--- src/rtl/fg_pkg.sv ---
// Shared definitions for the function-generator slope controller and datapath.
package fg_pkg;

  localparam int PHASE_W = 2;

  // Phase encodings. The datapath uses the same values to pick its adder and clamp.
  typedef enum logic [PHASE_W-1:0] {
    IDLE = 2'd0,
    RISE = 2'd1,
    ON   = 2'd2,
    FALL = 2'd3
  } phase_t;

endpackage

--- src/rtl/fg_prescaler.sv ---
// Sample-rate divider: one clk_en_o pulse every prescaler_i+1 clocks while enabled.
module fg_prescaler #(
  parameter int PRESCALER_BITWIDTH = 16
) (
  input  logic                          clk_i,
  input  logic                          rstn_i,
  input  logic                          en_i,
  input  logic [PRESCALER_BITWIDTH-1:0] prescaler_i,
  output logic                          clk_en_o
);

  logic [PRESCALER_BITWIDTH-1:0] pre_cnt_q, pre_cnt_d;
  logic                          clk_en_q, clk_en_d;

  // Count up to prescaler_i, then wrap and raise the enable for one clock.
  // A reload value below the current count lets the counter run to its
  // natural wrap; that is harmless and avoids an extra magnitude compare.
  always_comb begin
    pre_cnt_d = pre_cnt_q;
    clk_en_d  = 1'b0;
    if (!en_i) begin
      pre_cnt_d = '0;
    end else if (pre_cnt_q == prescaler_i) begin
      pre_cnt_d = '0;
      clk_en_d  = 1'b1;
    end else begin
      pre_cnt_d = pre_cnt_q + 1'b1;
    end
  end

  // Counter and enable registers.
  always_ff @(posedge clk_i or negedge rstn_i) begin
    if (!rstn_i) begin
      pre_cnt_q <= '0;
      clk_en_q  <= 1'b0;
    end else begin
      pre_cnt_q <= pre_cnt_d;
      clk_en_q  <= clk_en_d;
    end
  end

  // Registered enable straight to the port.
  always_comb begin
    clk_en_o = clk_en_q;
  end

endmodule

--- src/rtl/fg_waveform_sequencer.sv ---
// Slope sequencer: period counter, per-period shadow config and phase FSM.
//
//   state | meaning
//   IDLE  | waveform finished falling, wait for next period start
//   RISE  | ramping up towards amplitude
//   ON    | holding at amplitude until the ON-time compare
//   FALL  | ramping down towards zero
module fg_waveform_sequencer
  import fg_pkg::*;
#(
  parameter int COUNTER_BITWIDTH   = 32,
  parameter int WAVEFORM_BITWIDTH  = 16,
  parameter int PRESCALER_BITWIDTH = 16
) (
  input  logic                          clk_i,
  input  logic                          rstn_i,
  input  logic                          en_i,
  input  logic [PRESCALER_BITWIDTH-1:0] prescaler_i,
  input  logic [COUNTER_BITWIDTH-1:0]   counter_i,
  input  logic [COUNTER_BITWIDTH-1:0]   ON_counter_i,
  input  logic [WAVEFORM_BITWIDTH-1:0]  amplitude_i,
  input  logic [WAVEFORM_BITWIDTH:0]    val_i,
  output logic                          clk_en_o,
  output logic [COUNTER_BITWIDTH-1:0]   CR_o,
  output logic [1:0]                    phase_o,
  output logic                          period_start_o
);

  localparam int VW = WAVEFORM_BITWIDTH + 1;

  logic                        clk_en;
  logic [COUNTER_BITWIDTH-1:0] cr_q, cr_d;
  logic [COUNTER_BITWIDTH-1:0] per_q, per_d;
  logic [COUNTER_BITWIDTH-1:0] on_q, on_d;
  logic [VW-1:0]               amp_q, amp_d;
  phase_t                      phase_q, phase_d;
  logic                        cr_zero, cr_at_on, val_ge_amp, val_le_zero;

  fg_prescaler #(
    .PRESCALER_BITWIDTH(PRESCALER_BITWIDTH)
  ) u_prescaler (
    .clk_i      (clk_i),
    .rstn_i     (rstn_i),
    .en_i       (en_i),
    .prescaler_i(prescaler_i),
    .clk_en_o   (clk_en)
  );

  // Compares shared by the counter and the phase FSM.
  always_comb begin
    cr_zero     = (cr_q == '0);
    cr_at_on    = (cr_q == on_q);
    val_ge_amp  = ($signed(val_i) >= $signed(amp_q));
    val_le_zero = val_i[VW-1] | (val_i == '0);
  end

  // Period counter and shadow capture; the wrap compare uses the shadow
  // still in force, so a new period length only applies from the next period.
  always_comb begin
    cr_d  = cr_q;
    per_d = per_q;
    on_d  = on_q;
    amp_d = amp_q;
    if (!en_i) begin
      cr_d = '0;
    end else if (clk_en) begin
      cr_d = (cr_q == per_q) ? '0 : cr_q + 1'b1;
      if (cr_zero) begin
        per_d = counter_i;
        on_d  = ON_counter_i;
        amp_d = {1'b0, amplitude_i};
      end
    end
  end

  // Counter and shadow registers; shadows survive an en_i clear.
  always_ff @(posedge clk_i or negedge rstn_i) begin
    if (!rstn_i) begin
      cr_q  <= '0;
      per_q <= '0;
      on_q  <= '0;
      amp_q <= '0;
    end else begin
      cr_q  <= cr_d;
      per_q <= per_d;
      on_q  <= on_d;
      amp_q <= amp_d;
    end
  end

  // Phase state register.
  always_ff @(posedge clk_i or negedge rstn_i) begin
    if (!rstn_i) begin
      phase_q <= IDLE;
    end else begin
      phase_q <= phase_d;
    end
  end

  // Phase next-state: period start restarts the rise from any phase; in RISE
  // the ON-time compare wins over reaching amplitude.
  always_comb begin
    phase_d = phase_q;
    if (!en_i) begin
      phase_d = IDLE;
    end else if (clk_en) begin
      if (cr_zero) begin
        phase_d = RISE;
      end else begin
        unique case (phase_q)
          RISE: begin
            if (cr_at_on)        phase_d = FALL;
            else if (val_ge_amp) phase_d = ON;
          end
          ON:   if (cr_at_on)    phase_d = FALL;
          FALL: if (val_le_zero) phase_d = IDLE;
          IDLE: phase_d = IDLE;
          default: phase_d = IDLE;
        endcase
      end
    end
  end

  // Outputs: all registered except period_start_o, decoded from registers.
  always_comb begin
    clk_en_o       = clk_en;
    CR_o           = cr_q;
    phase_o        = phase_q;
    period_start_o = clk_en & cr_zero;
  end

endmodule

--- config.mk ---
export PLATFORM = asap7
export DESIGN_NAME = fg_waveform_sequencer
export DESIGN_NICKNAME = d
export VERILOG_FILES = /design/src/rtl/fg_pkg.sv /design/src/rtl/fg_prescaler.sv /design/src/rtl/fg_waveform_sequencer.sv
export SDC_FILE = /design/constraint.sdc
export NUM_CORES = 1
export LEC_CHECK = 0
export BUFFER_PORTS_ARGS = -buffer_cell BUFx2_ASAP7_75t_R
export CORE_ASPECT_RATIO = 0.8
export CORE_MARGIN = 1.5
export CORE_UTILIZATION = 51
export CORNER = BC
export DETAILED_ROUTE_END_ITERATION = 6
export PLACE_DENSITY_LB_ADDON = 0.1
export SYNTH_ARGS = -nofsm -noshare
export SYNTH_HDL_FRONTEND = slang
export SYNTH_SLANG_ARGS = --single-unit
--- constraint.sdc ---
# times in ps, capacitances in fF
create_clock -name clk_i -period 280 [get_ports clk_i]
set_clock_uncertainty 5 [all_clocks]
set_input_delay 28 -clock clk_i [delete_from_list [all_inputs] [get_ports clk_i]]
set_output_delay 28 -clock clk_i [all_outputs]
set_load 3 [all_outputs]
==> results of run 1 <==
report_power, final:
group          internal (mW)  switching [mW]  total (mW)
combinational         0.0885          0.0724       0.161
clock                  0.470           0.310       0.779
sequential             0.518        0.000939       0.519
total                   1.08           0.383        1.46
cell usage after synthesis, types with 16 or more instances:
master	instances
DFFASRHQNx1	131
XOR2x2	38
OR4x1	26
NAND2x1	33
INVx1	41
AO21x1	84
AND4x1	16
OR3x1	16
BUFx2	39
NOR2x1	82
XNOR2x2	53
AND3x1	37
layer usage:
| layer | GRT usage | up-vias | routed length (um) |
|---|---|---|---|
| M5 | 0.02875 | 0 | 119 |
| M7 | 0 | - | 0 |
| M3 | 0.2113 | 601 | 1283 |
| M1 | - | 3317 | - |
| M4 | 0.03540 | 95 | 287 |
| M6 | 0 | 0 | 0 |
| M2 | 0.2433 | 4762 | 976 |
final cells by class:
cell class / count / share of cell area
clock buffers: 22 / 0.02974
clock inverters: 10 / 0.005522
tie cells: 131 / 0.03807
repair buffers: 447 / 0.2244
flip-flops and latches: 131 / 0.3299
inverters: 41 / 0.01192
multi-input cells: 477 / 0.3422
well taps: 94 / 0.01821
sequential cells by signal, indices dropped and copies added, names as in the netlist:
register               cells
on_q                      32
CR_o                      32
phase_o                    2
u_prescaler.clk_en_o       1
u_prescaler.pre_cnt_q     16
per_q                     32
amp_q                     16
worst paths after layout:
| path | startpoint | end | depth (start not counted) |
|---|---|---|---|
| max in group asynchronous | rstn_i | CR_o[13] | 5 |
| min in group asynchronous | rstn_i | u_prescaler.pre_cnt_q[9] | 5 |
| worst min-delay path | en_i | u_prescaler.pre_cnt_q[1] | 4 |
| worst max-delay path | CR_o[9] | CR_o[31] | 7 |
| worst max register to register | CR_o[9] | CR_o[31] | 7 |
| worst min register to register | phase_o[0] | phase_o[0] | 1 |
worst max-delay path, stage by stage (launching register included):
cell	delay (ps)
DFFASRHQNx1	43
OR4x1	33
OR5x1	38
OR5x1	43
OR4x1	38
OR4x1	34
XNOR2x1	13
AND2x4	15
kinds of logic (layout without fill, tap and decap cells):
| kind of cell | count (synthesis) | count (layout) | synth area share |
|---|---|---|---|
| AND/OR/NAND/NOR | 255 | 255 | 0.2198 |
| flip-flops | 131 | 131 | 0.4662 |
| XOR/XNOR | 92 | 92 | 0.1387 |
| buffers and inverters | 87 | 520 | 0.05174 |
| AO/OA/AOI/OAI | 127 | 127 | 0.1195 |
| adder cells (fa/ha/maj) | 3 | 3 | 0.003696 |
| other | 1 | 131 | 0.0004106 |
metrics by stage:
| stage | power [mW] | area [um^2] | TNS [ps] | hold WS, ps |
|---|---|---|---|---|
| floorplan | 0.5767 | 112.3 | -7.400 | 6.097 |
| global placement | 0.6382 | 127.4 | 0 | 36.69 |
| detailed placement | 0.6390 | 127.4 | 0 | 37.84 |
| finish | 1.459 | 150.5 | -2.735 | 1.679 |
| global route | 1.494 | 150.5 | -6.435 | 0.6594 |
| CTS | 1.454 | 149.2 | 0 | -26.05 |
timing repair:
action | CTS | global route
hold buffers | 225 | 17
gates resized for setup | 0 | 2
endpoints found under the hold margin | 123 | 18
pin swaps | 1 | 1
setup buffers | 1 | 0
endpoints found under the setup margin | 1 | 8
==> results_dict.tcl, run 1 <==
set metrics [dict create \
    drt_pass1_iterations 4 \
    grt_first_pass_wirelength_um 4128 \
    post-route-drc-count 0 \
    design.core.area_um2 204.9 \
    slew-limit-headroom 0.5746 \
    final.min_clock_period_ps 282.7 \
    clock_latency_of_the_later_clocked_register_in_the_worst_skew_pair_ps 66 \
    timing_worst_setup_path_type "register to register" \
    maximum_clock_rate_mhz 3537 \
    final_core_util 0.7346 \
    clockRootBuffer "BUFx4" \
    placementRows 47 \
    timing.critical_path.required_ps 321 \
    layout.filler_cells 1038 \
    sequential_cell_area_um2 49.66 \
    clock_sinks 131 \
    layout_commonest_cell "BUFx2" \
    viasPerCell 6.486 \
    timing.final.setup_violations 1 \
    timing.final.hold_violations 0 \
    critical_path.max_fanout 5 \
    area_of_the_mapped_netlist_um2 106.5 \
    asyncSetResetFlopFracSynth 1.000 \
    worst_setup_slack_after_placement_ps 1.957 \
    synthesis.area_per_instance_um2 0.1530 \
    yosys.cell_types.count 35 \
    die-width_um 19.16 \
    pin_count_of_the_biggest_net_entering_global_routing 41 \
    cts-buffers-inserted 17 \
    number_of_design_rule_violations_left_by_the_first_detailed_router_iteration 227 \
    netlist_top_cells_area "DFFASRHQNx1 47%, XNOR2x2 8.0%, AO21x1 6.9%" \
    yosysTopAreaCell "DFFASRHQNx1" \
    maxCapViolCount 0 \
    io-pin-count 152 \
    globalRouteOverflowTotal 0 \
    htreeDepth 4 \
    area_of_the_die_um2 305.1 \
    synth.top_cell.area_share 0.4662 \
    die_height_um 15.93 \
    placed_cells_incl_taps 1078 \
    routed-via-count 8775 \
    total_leakage_power_nw 95.48 \
    multi_input_area_um2 51.51 \
    routed_wire_length_um 2666 \
    finalWorstSetupSlack_ps -2.735 \
    clk_pin_slew_worst_paths_ps 12 \
    post_drt_wl_per_cell_um 1.970 \
    outcome "finished with violations" \
    vdd.ir_drop.worst_v 0.006889 \
    final_antenna_net_count 0 \
    reg2reg_slack_ps -3 \
    final_layout_size_suffix_gt1_frac 0.4932 \
    worst_setup_path_end_kind "register" \
    gp_congestion 0.5598 \
    synth_seq_cells 131 \
    cts.path.max_buffers 2 \
    crit_path_start_kind "register" \
    worst_slew_pin_slew_ps 136.1 \
    dpl_wire_length_um 1924 \
    synth-warning-count 1 \
    port-buffer-count 151 \
    synth_cells 696 \
    final_net_count 1362 \
    tritoncts_clock_tree "built" \
    violated_checks "setup timing" \
    area_growth_pct 41.30 \
    power_density_nw_per_um2 9695 \
    synth_sequential_area_ratio 0.4662 \
    worst_hold_path_type "input pin to register" \
    grt_setup_unrepaired "yes" \
    worstPathArrival_ps 324 \
    pins_over_slew_limit 0 \
    top_library_cells_by_usage_in_the_layout_fill_and_taps_aside "392 x BUFx2, 131 x DFFASRHQNx1, 131 x TIEHIx1, 84 x AO21x1, 82 x NOR2x1" \
    first_global_vias 8264 \
    synth_flop_cell "DFFASRHQNx1" \
    finish.cell_count_without_fillers 1353 \
    antenna-diode-count 0 \
    fin_crit_sh 1.010 \
    start_util 0.5199 \
    grt_usage 0.1060 \
]
No activity file was read; power rests on OpenSTA's default activity.
==> run 2: changes to the inputs <==
- CORE_UTILIZATION: 51 -> 55
- HOLD_SLACK_MARGIN: unset -> 15.0
- PLACE_DENSITY: unset -> 0.8
- PLACE_DENSITY_LB_ADDON: 0.1 -> unset
- clock period: 280 -> 325 ps (I/O delays scaled with it)
==> run 2 against run 1 <==
  * The flow now finishes without violations
  * Sequential power down 14%
  * Final cell count up 3.9%
  * Routed wire length up 15%
  * Count of clock-buffer cells in the layout down 2
  * Global-route usage up 0.51 points
  * Sequential share of layout area down 0.65 points
  * Clock power down 22%
  * Setup slack better by 19 ps
  * Non-clock buffer count up 57
  * Worst hold slack better by 15 ps
  * Critical path type unchanged
==> results_dict.tcl, run 2 (same netlist as run 1, synthesis figures left out) <==
set metrics [dict create \
    die_height_um 15.45 \
    antenna-diode-count 0 \
    hold_slack_ps 16.57 \
    post-route-drc-count 0 \
    maximum_clock_rate_mhz 3236 \
    timing.final.hold_violations 0 \
    outcome "finished, final reports clean" \
    timing_worst_setup_path_type "register to register" \
    first_global_vias 7892 \
    postLayoutCellArea_um2 153.5 \
    design.core.area_um2 188.3 \
    finalWorstSetupSlack_ps 15.93 \
    critical_path.max_fanout 40 \
    fin_tns_setup_ps 0 \
    clock_sinks 131 \
    final.min_clock_period_ps 309.1 \
    crit_path_start_kind "register" \
    worstPathArrival_ps 361 \
    timing.critical_path.required_ps 377 \
    final_layout_size_suffix_gt1_frac 0.5152 \
    worst_setup_path_end_kind "register" \
    routed-via-count 9498 \
    cts.path.max_buffers 2 \
    start_util 0.5657 \
    detailed_place.area_um2 124.9 \
    routed_wire_length_um 3053 \
    vdd.ir_drop.worst_v 0.005267 \
    viasPerCell 6.755 \
    fin_crit_sh 0.9510 \
    pin_count_of_the_biggest_net_entering_global_routing 60 \
    drt_pass1_iterations 4 \
    worst_hold_path_type "input pin to register" \
    layout.filler_cells 816 \
    area_of_the_die_um2 286.7 \
    port-buffer-count 151 \
    final_antenna_net_count 0 \
    cts_repair_resize_count 0 \
    layout_commonest_cell "BUFx2" \
    r2r_cells 9 \
    hold_depth 5 \
    hold_buffers 219 \
    worst_setup_slack_after_placement_ps 27.44 \
    post-cts-setup-buffer-count 0 \
    r2r_end "on_q[21]" \
    cts-buffers-inserted 17 \
    maxCapViolCount 0 \
    grt_usage 0.1111 \
    crit-reg2reg-launch "CR_o[23]" \
    slew-limit-headroom 0.3554 \
    final_net_count 1419 \
    final_core_util 0.8153 \
    placementRows 45 \
    gp_congestion 0.5663 \
    globalRouteOverflowTotal 0 \
    clk_pin_slew_worst_paths_ps 13 \
    top_library_cells_by_usage_in_the_layout_fill_and_taps_aside "479 x BUFx2, 131 x DFFASRHQNx1, 131 x TIEHIx1, 84 x AO21x1, 82 x NOR2x1" \
    dpl_wire_length_um 1832 \
    number_of_design_rule_violations_left_by_the_first_detailed_router_iteration 269 \
    area_growth_pct 44.12 \
    die-width_um 18.56 \
    reg2reg_slack_ps 16 \
    total_leakage_power_nw 94.32 \
    tritoncts_clock_tree "built" \
    clock_latency_of_the_later_clocked_register_in_the_worst_skew_pair_ps 63 \
    clockRootBuffer "BUFx4" \
    htreeDepth 4 \
    pins_over_slew_limit 0 \
    grt_first_pass_wirelength_um 4097 \
    grt_setup_unrepaired "no" \
    power_density_nw_per_um2 7951 \
    timing.final.setup_violations 0 \
    hold_path_end "on_q[18]" \
    worst_slew_pin_slew_ps 206.3 \
    post_drt_wl_per_cell_um 2.171 \
    hp-start "ON_counter_i[18]" \
    io-pin-count 152 \
]
## run 2: cell count changes in the layout (fill, tap and decap cells not counted), sizes merged
cell	change
INV	+2
BUF	+55
## run 2: through the flow
step           total power [mW]  std cells
2_1_floorplan            0.4967        826
3_3_place_gp             0.5478       1047
3_5_place_dp             0.5482       1047
4_1_cts                   1.184       1298
5_1_grt                   1.247       1406
6_report                  1.221       1406
## run 2: final cells by class
type | count | area [um^2] | share of cell area
Clock buffer | 20 | 3.747 | 0.02441
Clock inverter | 12 | 0.9914 | 0.006458
Inverter | 41 | 1.793 | 0.01168
Multi-Input combinational cell | 477 | 51.37 | 0.3346
Sequential cell | 131 | 49.66 | 0.3235
Tap cell | 90 | 2.624 | 0.01710
Tie cell | 131 | 5.730 | 0.03733
Timing Repair Buffer | 504 | 37.60 | 0.2449
## run 2: worst max-delay path by stage
stage	startpoint	end	slack [ps]	cells past startpoint
2_1_floorplan	u_prescaler.pre_cnt_q[0]	u_prescaler.pre_cnt_q[15]	35	7
6_report	CR_o[23]	on_q[21]	16	9
3_5_place_dp	u_prescaler.pre_cnt_q[2]	u_prescaler.pre_cnt_q[15]	27	7
5_1_grt	CR_o[23]	on_q[21]	5	9
3_3_place_gp	u_prescaler.pre_cnt_q[2]	u_prescaler.pre_cnt_q[15]	32	7
4_1_cts	u_prescaler.pre_cnt_q[2]	u_prescaler.pre_cnt_q[15]	27	7
## run 2: per-layer routing
metal | track usage | routed length, um
M2 | 0.2606 | 953
M7 | 0 | 0
M5 | 0.03019 | 110
M4 | 0.03818 | 449
M6 | 0 | 0
M3 | 0.2158 | 1538
## run 2: critical path, cell delays in order (launching register included)
cell	delay, ps
DFFASRHQNx1	66
AND4x1	32
NAND2x1	8
OR4x1	39
NOR2x1	16
AND2x4	39
BUFx6f	30
NOR2x1	13
AO21x1	19
BUFx2	15
## run 2: power by group
| group | internal, mW | leakage, nW | total [mW] | switching [mW] |
|---|---|---|---|---|
| sequential | 0.446 | 15.5 | 0.447 | 0.00110 |
| clock | 0.339 | 4.24 | 0.611 | 0.272 |
| combinational | 0.0913 | 74.6 | 0.162 | 0.0711 |
| total | 0.877 | 94.3 | 1.22 | 0.344 |
==> run 3: changes to the inputs <==
- BUFFER_PORTS_ARGS: -buffer_cell BUFx2_ASAP7_75t_R -> -buffer_cell BUFx4_ASAP7_75t_R
- CORE_MARGIN: 1.5 -> unset
==> run 3 against run 2 <==
  * Fmax is 0.93% higher
  * Critical path depth stayed put
  * Count of clock-buffer cells in the layout stayed put
  * Combinational power is 4% lower
  * Largest power group unchanged
==> results_dict.tcl, run 3 (same netlist as run 1, synthesis figures left out) <==
set metrics [dict create \
    outcome "finished, final reports clean" \
    area_of_the_die_um2 253.7 \
    grt_setup_unrepaired "no" \
    maxCapViolCount 0 \
    hp-start "en_i" \
    dpl_wire_length_um 1734 \
    slew-limit-headroom 0.3377 \
    timing.final.hold_violations 0 \
    cts-buffers-inserted 17 \
    grt_first_pass_wirelength_um 4050 \
    m2_usage 0.2977 \
    die_height_um 14.45 \
    timing.critical_path.max_delay_family "simple AND/OR/NAND/NOR gates" \
    clockRootBuffer "BUFx4" \
    timing.critical_path.required_ps 377 \
    post-route-drc-count 0 \
    switching_share 0.2706 \
    antenna-diode-count 0 \
    clock_latency_of_the_later_clocked_register_in_the_worst_skew_pair_ps 63 \
    worst_slew_pin_slew_ps 211.9 \
    number_of_design_rule_violations_left_by_the_first_detailed_router_iteration 223 \
    timing.critical_path.cells "AND4x1, NAND2x1, OR4x1, NOR2x1, AND2x4, BUFx6f, NOR2x1, AO21x1, BUFx2" \
    post-cts-setup-buffer-count 0 \
    routed-via-count 8915 \
    layout_commonest_cell "BUFx2" \
    die-width_um 17.56 \
    area_growth_pct 42.29 \
    part_of_the_power_in_registers 0.368 \
    routed_wire_length_um 2639 \
    globalRoute.busiestLayer "M2" \
    io-pin-count 152 \
    grt_usage 0.1255 \
    timing_worst_setup_path_type "register to register" \
    use_m3 0.2416 \
    switching_power_mw 0.3295 \
    cts.path.max_buffers 2 \
    power.internal_mw 0.8882 \
    tritoncts_clock_tree "built" \
    worstPathArrival_ps 358 \
    placementRows 45 \
    cp_slowest_stage_delay_ps 65 \
    share_of_power_burned_in_the_clock_network 0.505 \
    gp_congestion 0.5931 \
    hold_buffers 216 \
    fin_tns_setup_ps 0 \
    path_common_cell "NOR2x1" \
    final_layout_size_suffix_gt1_frac 0.4813 \
    critical-path-slowest-cell "DFFASRHQNx1" \
    detailed_place.area_um2 129.1 \
    postLayoutCellArea_um2 151.6 \
    viasPerCell 6.754 \
    crit_buf_inv 2 \
    pin_count_of_the_biggest_net_entering_global_routing 65 \
    hold_slack_ps 16.49 \
    crit_path_start_kind "register" \
    timing.final.setup_violations 0 \
    start_util 0.5657 \
    final_antenna_net_count 0 \
    final.min_clock_period_ps 306.2 \
    globalRouteOverflowTotal 0 \
    p_comb_frac 0.128 \
    overall_power_consumption_mw 1.218 \
    final_net_count 1334 \
    worst_setup_path_startpoint "CR_o[23]" \
    worst_hold_path_type "input pin to register" \
    top_library_cells_by_usage_in_the_layout_fill_and_taps_aside "244 x BUFx2, 152 x BUFx4, 131 x DFFASRHQNx1, 131 x TIEHIx1, 84 x AO21x1" \
    htreeDepth 4 \
    crit-reg2reg-launch "CR_o[23]" \
    vdd.ir_drop.worst_v 0.005005 \
    groute.layer.m4.usage 0.04030 \
    cts_repair_resize_count 0 \
    port-buffer-count 151 \
    power_density_nw_per_um2 8034 \
    total_leakage_power_nw 95.56 \
    critical_path.max_fanout 30 \
    pins_over_slew_limit 0 \
    clk_pin_slew_worst_paths_ps 13 \
    first_global_vias 8163 \
    clock_sinks 131 \
    post_drt_wl_per_cell_um 1.999 \
    fin_crit_sh 0.9422 \
    drt_pass1_iterations 4 \
    design.core.area_um2 188.3 \
    maximum_clock_rate_mhz 3266 \
    worst_setup_path_end_kind "register" \
]
==> run 3: area by class of cell <==
cell class | instances | area, um^2
tap | 90 | 2.624
clock inverter | 11 | 0.9477
tie | 131 | 5.730
timing repair buffer | 419 | 35.60
fill | 813 | 36.73
inverter | 41 | 1.793
multi-input combinational | 477 | 51.37
sequential | 131 | 49.66
clock buffer | 20 | 3.849
==> run 3: routing by layer <==
layer,vias to the layer above,wire (um),share of wire
M7,-,0,0
M6,0,0,0
M5,0,103,0.039
M4,100,363,0.14
M3,740,1271,0.48
M2,4815,901,0.34
M1,3260,-,-
==> run 3: worst min-delay path, stage by stage <==
cell    delay, ps
BUFx2          11
BUFx4          21
BUFx2          18
AND3x1         12
==> run 3: metrics by stage <==
stage / std cells / worst slack (ps) / util
6_report: 1320 / 18.77 / 0.8050
3_5_place_dp: 1046 / 28.03 / 0.6854
2_1_floorplan: 826 / 35.41 / -
4_1_cts: 1293 / 27.14 / 0.7945
3_3_place_gp: 1046 / 31.50 / 0.6854
5_1_grt: 1320 / 16.04 / 0.8050
==> run 3: power by group through the flow <==
stage               logic [mW]  clock network (mW)  registers, mW
floorplan               0.0383                   0          0.458
global placement         0.109                   0          0.458
global route             0.162               0.636          0.448
finish                   0.156               0.615          0.448
detailed placement       0.109                   0          0.458
CTS                      0.147               0.616          0.447
==> run 3: worst paths after layout <==
check                                                 to  slack, ps  cells after the start
worst max-delay path                            on_q[21]         19                      9
worst min-delay path            u_prescaler.pre_cnt_q[1]         16                      4
worst max register to register                  on_q[21]         19                      9
worst min register to register                phase_o[0]         42                      1
max in group asynchronous                       on_q[19]        205                      5
min in group asynchronous                       CR_o[26]         23                      5
